## src/rtl/cursor_button_pulser.sv

```systemverilog
// cursor_button_pulser: turns four raw direction buttons into one-cycle
// cursor step pulses with debounce, priority select and auto-repeat.
//
// Ports:
//   clk            rising-edge clock (pixel clock domain)
//   reset          asynchronous, active-high
//   enable         high = pulses permitted; low = FSM held idle
//   btn_*_raw      raw active-high buttons, asynchronous to clk
//   up/down/left/right  registered one-cycle step pulses (at most one high)
//   held           registered; high while any debounced button is pressed
module cursor_button_pulser #(
    parameter int DEBOUNCE_CYCLES = 650000,
    parameter int REPEAT_DELAY    = 26000000,
    parameter int REPEAT_PERIOD   = 6500000,
    parameter int CNT_W           = 25
) (
    input  logic clk,
    input  logic reset,
    input  logic enable,
    input  logic btn_up_raw,
    input  logic btn_down_raw,
    input  logic btn_left_raw,
    input  logic btn_right_raw,
    output logic up,
    output logic down,
    output logic left,
    output logic right,
    output logic held
);

    localparam int NBTN = 4;

    // Button index order used throughout: 0 up, 1 down, 2 left, 3 right
    localparam int IDX_UP    = 0;
    localparam int IDX_DOWN  = 1;
    localparam int IDX_LEFT  = 2;
    localparam int IDX_RIGHT = 3;

    localparam logic [CNT_W-1:0] DB_LAST  = CNT_W'(DEBOUNCE_CYCLES - 1);
    localparam logic [CNT_W-1:0] DLY_LAST = CNT_W'(REPEAT_DELAY - 1);
    localparam logic [CNT_W-1:0] PER_LAST = CNT_W'(REPEAT_PERIOD - 1);

    typedef enum logic [2:0] {
        DIR_NONE,
        DIR_UP,
        DIR_DOWN,
        DIR_LEFT,
        DIR_RIGHT
    } dir_t;

    typedef enum logic [1:0] {
        IDLE,
        DELAY,
        REPEAT
    } state_t;

    logic [NBTN-1:0]  raw;
    logic [NBTN-1:0]  sync1;
    logic [NBTN-1:0]  sync2;
    logic [NBTN-1:0]  stable;
    logic [CNT_W-1:0] db_cnt [NBTN];

    dir_t             sel;
    dir_t             cur;
    dir_t             cur_n;
    dir_t             fire;
    state_t           state;
    state_t           state_n;
    logic [CNT_W-1:0] rpt_cnt;
    logic [CNT_W-1:0] rpt_cnt_n;
    logic [CNT_W-1:0] rpt_last;
    logic [NBTN-1:0]  pulse_n;

    assign raw[IDX_UP]    = btn_up_raw;
    assign raw[IDX_DOWN]  = btn_down_raw;
    assign raw[IDX_LEFT]  = btn_left_raw;
    assign raw[IDX_RIGHT] = btn_right_raw;

    // Two-flop synchroniser for the asynchronous button inputs
    always_ff @(posedge clk or posedge reset) begin
        if (reset) begin
            sync1 <= '0;
            sync2 <= '0;
        end else begin
            sync1 <= raw;
            sync2 <= sync1;
        end
    end

    // Debounce: the counter only runs while the synchronised input
    // disagrees with the accepted state, so any bounce restarts it.
    always_ff @(posedge clk or posedge reset) begin
        if (reset) begin
            stable <= '0;
            for (int i = 0; i < NBTN; i++) begin
                db_cnt[i] <= '0;
            end
        end else begin
            for (int i = 0; i < NBTN; i++) begin
                if (sync2[i] == stable[i]) begin
                    db_cnt[i] <= '0;
                end else if (db_cnt[i] == DB_LAST) begin
                    stable[i] <= sync2[i];
                    db_cnt[i] <= '0;
                end else begin
                    db_cnt[i] <= db_cnt[i] + 1'b1;
                end
            end
        end
    end

    // Priority: down > up > left > right
    always_comb begin
        sel = DIR_NONE;
        priority case (1'b1)
            stable[IDX_DOWN]:  sel = DIR_DOWN;
            stable[IDX_UP]:    sel = DIR_UP;
            stable[IDX_LEFT]:  sel = DIR_LEFT;
            stable[IDX_RIGHT]: sel = DIR_RIGHT;
            default:           sel = DIR_NONE;
        endcase
    end

    assign rpt_last = (state == DELAY) ? DLY_LAST : PER_LAST;

    // Next-state logic; fire names the direction to pulse this edge
    always_comb begin
        state_n   = state;
        cur_n     = cur;
        rpt_cnt_n = rpt_cnt;
        fire      = DIR_NONE;
        unique case (state)
            IDLE: begin
                if (enable && sel != DIR_NONE) begin
                    fire      = sel;
                    cur_n     = sel;
                    rpt_cnt_n = '0;
                    state_n   = DELAY;
                end
            end
            DELAY, REPEAT: begin
                if (!enable || sel == DIR_NONE) begin
                    cur_n     = DIR_NONE;
                    rpt_cnt_n = '0;
                    state_n   = IDLE;
                end else if (sel != cur) begin
                    // A new direction restarts the initial repeat delay
                    fire      = sel;
                    cur_n     = sel;
                    rpt_cnt_n = '0;
                    state_n   = DELAY;
                end else if (rpt_cnt == rpt_last) begin
                    fire      = cur;
                    rpt_cnt_n = '0;
                    state_n   = REPEAT;
                end else begin
                    rpt_cnt_n = rpt_cnt + 1'b1;
                end
            end
            default: begin
                cur_n     = DIR_NONE;
                rpt_cnt_n = '0;
                state_n   = IDLE;
            end
        endcase
    end

    always_comb begin
        pulse_n = '0;
        unique case (fire)
            DIR_UP:    pulse_n[IDX_UP]    = 1'b1;
            DIR_DOWN:  pulse_n[IDX_DOWN]  = 1'b1;
            DIR_LEFT:  pulse_n[IDX_LEFT]  = 1'b1;
            DIR_RIGHT: pulse_n[IDX_RIGHT] = 1'b1;
            default:   pulse_n = '0;
        endcase
    end

    always_ff @(posedge clk or posedge reset) begin
        if (reset) begin
            state   <= IDLE;
            cur     <= DIR_NONE;
            rpt_cnt <= '0;
        end else begin
            state   <= state_n;
            cur     <= cur_n;
            rpt_cnt <= rpt_cnt_n;
        end
    end

    always_ff @(posedge clk or posedge reset) begin
        if (reset) begin
            up    <= 1'b0;
            down  <= 1'b0;
            left  <= 1'b0;
            right <= 1'b0;
            held  <= 1'b0;
        end else begin
            up    <= pulse_n[IDX_UP];
            down  <= pulse_n[IDX_DOWN];
            left  <= pulse_n[IDX_LEFT];
            right <= pulse_n[IDX_RIGHT];
            held  <= |stable;
        end
    end

endmodule
```

## config.mk

```make
export PLATFORM = ihp-sg13g2
export DESIGN_NAME = cursor_button_pulser
export DESIGN_NICKNAME = d
export VERILOG_FILES = /design/src/rtl/cursor_button_pulser.sv
export SDC_FILE = /design/constraint.sdc
export NUM_CORES = 1
export LEC_CHECK = 0
export ABC_AREA = 1
export BUFFER_PORTS_ARGS = -buffer_cell sg13g2_buf_4
export CAP_MARGIN = 0
export CORE_UTILIZATION = 40
export CTS_CLUSTER_DIAMETER = 200
export CTS_CLUSTER_SIZE = 5
export DETAILED_ROUTE_END_ITERATION = 10
export PLACE_DENSITY = 0.55
export SYNTH_ARGS = -nofsm -noshare
export SYNTH_HDL_FRONTEND = slang
export SYNTH_SLANG_ARGS = --single-unit
export TNS_END_PERCENT = 20
```

## constraint.sdc

```tcl
create_clock -name clk -period 3.64 [get_ports clk]
set_input_delay 0.364 -clock clk [delete_from_list [all_inputs] [get_ports clk]]
set_output_delay 0.364 -clock clk [all_outputs]
set_load 0.03 [all_outputs]
```

## Word level (Yosys, flattened, before mapping)

Index checks and enable logic that the tools add are counted.

| storage, ports and cells | value |
|---|---|
| register bits after elaboration | 147 |
| input bits | 7 |
| output and inout port bits | 5 |

| operators by class | value |
|---|---|
| muxes and demuxes | 36 |
| add/sub/neg operators | 5 |
| equality and inequality tests | 19 |
| reduce and logical (&&, ||, !) cells | 14 |
| bitwise gates (word level) | 4 |

Operators by type and width:

| kind | number |
|---|---|
| $mux 25 | 13 |
| $add 25x1->25 const B | 5 |
| $eq 25x20->1 const B | 4 |
| $pmux 25 s2 | 1 |
| $mux 3 | 11 |
| $eq 25x25->1 | 1 |
| $pmux 3 s2 | 2 |
| $reduce_and 2->1 | 6 |
| $mux 2 | 4 |
| $eq 3x2->1 const B | 2 |
| $eq 1x1->1 | 4 |
| $mux 1 | 4 |
| $ne 4x4->1 const B | 1 |
| $not 1->1 | 4 |
| $pmux 2 s2 | 1 |
| $reduce_or 4->1 | 1 |
| $eq 3x1->1 const B | 1 |
| $eq 3x3->1 const B | 1 |
| $logic_not 3->1 | 1 |
| $ne 3x3->1 | 1 |
| $ne 3x3->1 const B | 1 |
| $reduce_bool 3->1 | 1 |
| $eq 2x1->1 const B | 1 |
| $eq 2x2->1 const B | 1 |
| 6 further kinds | 6 |

## Depth between registers and ports, before layout

| depth | value |
|---|---|
| depth after elaboration | 10 |
| gate-level depth with buffers | 17 |
| gate-level depth less buffers | 17 |

## Worst setup path before layout

OpenSTA, ideal clock, no wires.

| timing | value |
|---|---|
| path kind | reg-to-reg |
| start | register db_cnt[25] (netlist bit) |
| end | register db_cnt[47] (netlist bit) |
| arrival | 1.484 ns |
| path slack | 2.038 ns |
| cell stages (with the launch flop) | 15 |
| buffers on the path | 0 |
| setup time | 0.118 ns |
| cells stage by stage | dfrbpq_1 nand2_2 nor3_2 nand4_1 nor3_2 nand3_1 nor2_2 nand2_2 nor2_2 nand2b_2 nor3_2 nand2_2 nor2b_2 nor2_1 nor2b_2 |

| between the ends | value |
|---|---|
| longest elaborated chain between the ends | 3 |

Ends and longest elaborated chain:

| item | line | text |
|---|---|---|
| start, declared | 61 | `logic [CNT_W-1:0] db_cnt [NBTN];` |
| start signal, assigned by index | 106 | `db_cnt[i] <= db_cnt[i] + 1'b1;` |
| $add 25x1->25 / $eq 25x20->1 (equally long branches) | 106, 102 |  |
| $mux 25 * | 102 | `end else if (db_cnt[i] == DB_LAST) begin` |
| $mux 25 * | 100 | `if (sync2[i] == stable[i]) begin` |

Every way passes the cells marked *; elsewhere a longest branch is shown, timed or not.
A chain may end at the register's enable or synchronous reset.

## Final worst setup path

| timing | value |
|---|---|
| start | register db_cnt[25] (netlist bit) |
| end | register db_cnt[49] (netlist bit) |

The elaborated chain is that of the path after synthesis.

==> impl_metrics.tcl <==
set metrics [dict create \
    outcome "complete, but fails checks" \
    violations "fanout limit" \
    cp_slowest_cell "nand4_1" \
    finalHoldViolations 0 \
    fin_util_pct 47.1 \
    via_per_inst 6.02 \
    grt_antenna_before_repair 0 \
    post-route-drc-count 0 \
    grt-ovfl-total 0 \
    seqPwrFrac_pct 53.3 \
    pin_count 12 \
    arrival_ns 2.16 \
    antenna_cells 0 \
    multi_input_area_um2 4530 \
    fin_crit_sh_pct 52.8 \
    antenna_left 0 \
    initial_core_util_pct 40.8 \
    grt_pass1_vias 5586 \
    clock_path_buffers 3 \
    slew_viol_final 0 \
    drtIter0Drc 224 \
    dr.pass1.iters 4 \
    drive_gt1_share_pct 11.1 \
    grt_pass1_wl_um 32400 \
    synth_comb_area_leader "simple AND/OR/NAND/NOR gates" \
    die_area_um2 44900 \
    place_congestion 0.441 \
    cts_hold_buf 0 \
    synth-compound-area-share_pct 3.70 \
    tritoncts "built" \
    setup_viol 0 \
    synth_cells 792 \
    internal_power_mw 3.52 \
    synthToLayoutAreaGrowth_pct 15.4 \
    synthesis.area_um2 12500 \
    seq_area_frac_synth_pct 57.6 \
    startpoint_type "flop" \
    fillers 1823 \
    yosysTopAreaCellShare_pct 57.6 \
    synthSimpleGateAreaFrac_pct 31.2 \
    fmax_mhz 520 \
    synth.area.top_cells "dfrbpq_1 (58%), nor3_1 (8.2%), nor2_1 (8.1%), inv_1 (5.7%), nand2_1 (3.8%)" \
    slowest_delay_ns 0.23 \
    grt_max_degree 17 \
    synth.ff_latch_count 147 \
    relSlewSlack_pct 84.4 \
    wl_per_cell_um 21.3 \
    yosysMostFrequentCell "dfrbpq_1" \
    num_rows 46 \
    die_height_um 212 \
    avgSynthCellArea_um2 15.8 \
    core-area_um2 30600 \
    ys_top_cells_by_count "dfrbpq_1 (147), nor2_1 (139), inv_1 (132)" \
    skew_ns 0.00517 \
    ff_latch_area_um2 7200 \
    synth_xor_area_share_pct 1.16 \
    p_sw_uw 612 \
    worst_ep_required_time_ns 3.88 \
    clk_pin_slew_worst_paths_ns 0.02 \
    peakVddDrop_mv 6.90 \
    path_buf_inv 0 \
    clock_sinks 147 \
    leakage_nw 1080 \
    grt.total_usage_pct 5.99 \
    cts-resized-gates 0 \
    die_w_um 212 \
    synth_ff_type "dfrbpq_1" \
    drv_fanout 1 \
    powerDensity_nw_per_um2 287 \
    synth.mux.area_fraction_pct 0.145 \
    path_cells "nand2_2, nor3_2, nand4_1, nor3_2, nand4_1, nor3_1, nand3_1, nor3_1, nand3_1, a21oi_1" \
    cp-end-kind "flop" \
    vias 5373 \
    hold_ws_ns 0.0830 \
    synth.distinct_cells 27 \
    cts_htree_levels 5 \
    postCtsSetupRepairBufs 0 \
    nets 888 \
    cts_buffers 49 \
    hold_path_class "in -> reg" \
    maxCapViolations 0 \
    clkLatencyLatePin_ns 0.37 \
    syn_nets 799 \
    swShare_pct 14.8 \
    finalCriticalPeriod_ns 1.92 \
    critPathKind "reg -> reg" \
    clkPwrFrac_pct 45.5 \
    rsz0062_at_grt "false" \
    root_buffer "buf_8" \
    tap_cells 0 \
    crit_fanout 6 \
    tns_ns 0 \
    worst_pin_slew_ns 0.392 \
    dpl.hpwl_um 13900 \
    wl_um 19000 \
    io_buffers 11 \
    yosysTopAreaCell "dfrbpq_1" \
    critPathTopFamily "simple AND/OR/NAND/NOR gates" \
    ys_warn_count 1 \
    power_frac_comb_pct 1.3 \
]
[per-stage QoR]
step | instance area (um2) | power (mW) | instances | setup slack, ns
after floorplan | 12500 | 2.26 | 792 | 0.562
after global placement | 12900 | 2.27 | 830 | 1.70
after detailed placement | 12900 | 2.27 | 830 | 1.71
after CTS | 14400 | 4.17 | 892 | 1.68
after global routing | 14400 | 4.26 | 892 | 1.44
final | 14400 | 4.14 | 892 | 1.72
[layout by cell type, fill, tap and decap left out, drive strengths merged]
| cell type | synthesis | routed |
|---|---|---|
| a21o | 2 | 2 |
| a21oi | 24 | 24 |
| a221oi | 2 | 2 |
| and2 | 4 | 4 |
| and3 | 4 | 4 |
| and4 | 2 | 2 |
| buf | 6 | 93 |
| dfrbpq | 147 | 147 |
| inv | 133 | 146 |
| mux2 | 1 | 1 |
| nand2 | 78 | 78 |
| nand2b | 5 | 5 |
| nand3 | 22 | 22 |
| nand4 | 15 | 15 |
| nor2 | 146 | 146 |
| nor2b | 25 | 25 |
| nor3 | 122 | 122 |
| nor4 | 23 | 23 |
| o21ai | 21 | 21 |
| xnor2 | 5 | 5 |
| xor2 | 5 | 5 |
[final timing paths]
kind / start / to / slack, ns / cells after the start
max: db_cnt[25]$_DFF_PP0_ / db_cnt[49]$_DFF_PP0_ / 1.72 / 10
min: btn_right_raw / sync1[3]$_DFF_PP0_ / 0.08 / 1
max reg2reg: db_cnt[25]$_DFF_PP0_ / db_cnt[49]$_DFF_PP0_ / 1.72 / 10
min reg2reg: sync1[2]$_DFF_PP0_ / sync2[2]$_DFF_PP0_ / 0.19 / 0
max in group asynchronous: reset / db_cnt[61]$_DFF_PP0_ / 2.24 / 6
min in group asynchronous: reset / sync1[0]$_DFF_PP0_ / 0.38 / 2
[metal layers]
layer   vias up  global-route usage (%)  routed length (um)
Metal3       75                    9.33                8130
Metal1     2894                       -                   -
Metal5        -                       0                   0
Metal2     2404                    15.2               10500
Metal4        0                  0.0789                 407
[power groups by stage]
| stage | logic [mW] | registers [mW] | clock network, mW |
|---|---|---|---|
| after floorplan | 0.0312 | 2.23 | 0 |
| after global placement | 0.0526 | 2.22 | 0 |
| after detailed placement | 0.0536 | 2.22 | 0 |
| after CTS | 0.0538 | 2.20 | 1.91 |
| after global routing | 0.0591 | 2.20 | 2.00 |
| final | 0.0517 | 2.20 | 1.88 |
[layout make-up]
type | instances | area share (%)
Inverter | 133 | 5.03
Clock buffer | 49 | 10.4
Sequential cell | 147 | 49.9
Multi-Input combinational cell | 506 | 31.4
Timing Repair Buffer | 44 | 2.77
Clock inverter | 13 | 0.490
[kinds of logic after synthesis]
kind of cell | after synthesis
AO/OA/AOI/OAI | 49
flip-flops | 147
multiplexers | 1
XOR/XNOR | 10
buffers and inverters | 139
AND/OR/NAND/NOR | 446
[sequential cells by signal, summed over array words and instances, names as in the netlist]
name / flops
state: 2
left: 1
cur: 3
stable: 4
sync2: 4
rpt_cnt: 25
db_cnt: 100
sync1: 4
down: 1
held: 1
up: 1
right: 1
Note: power is estimated with default switching activity, not from simulation.
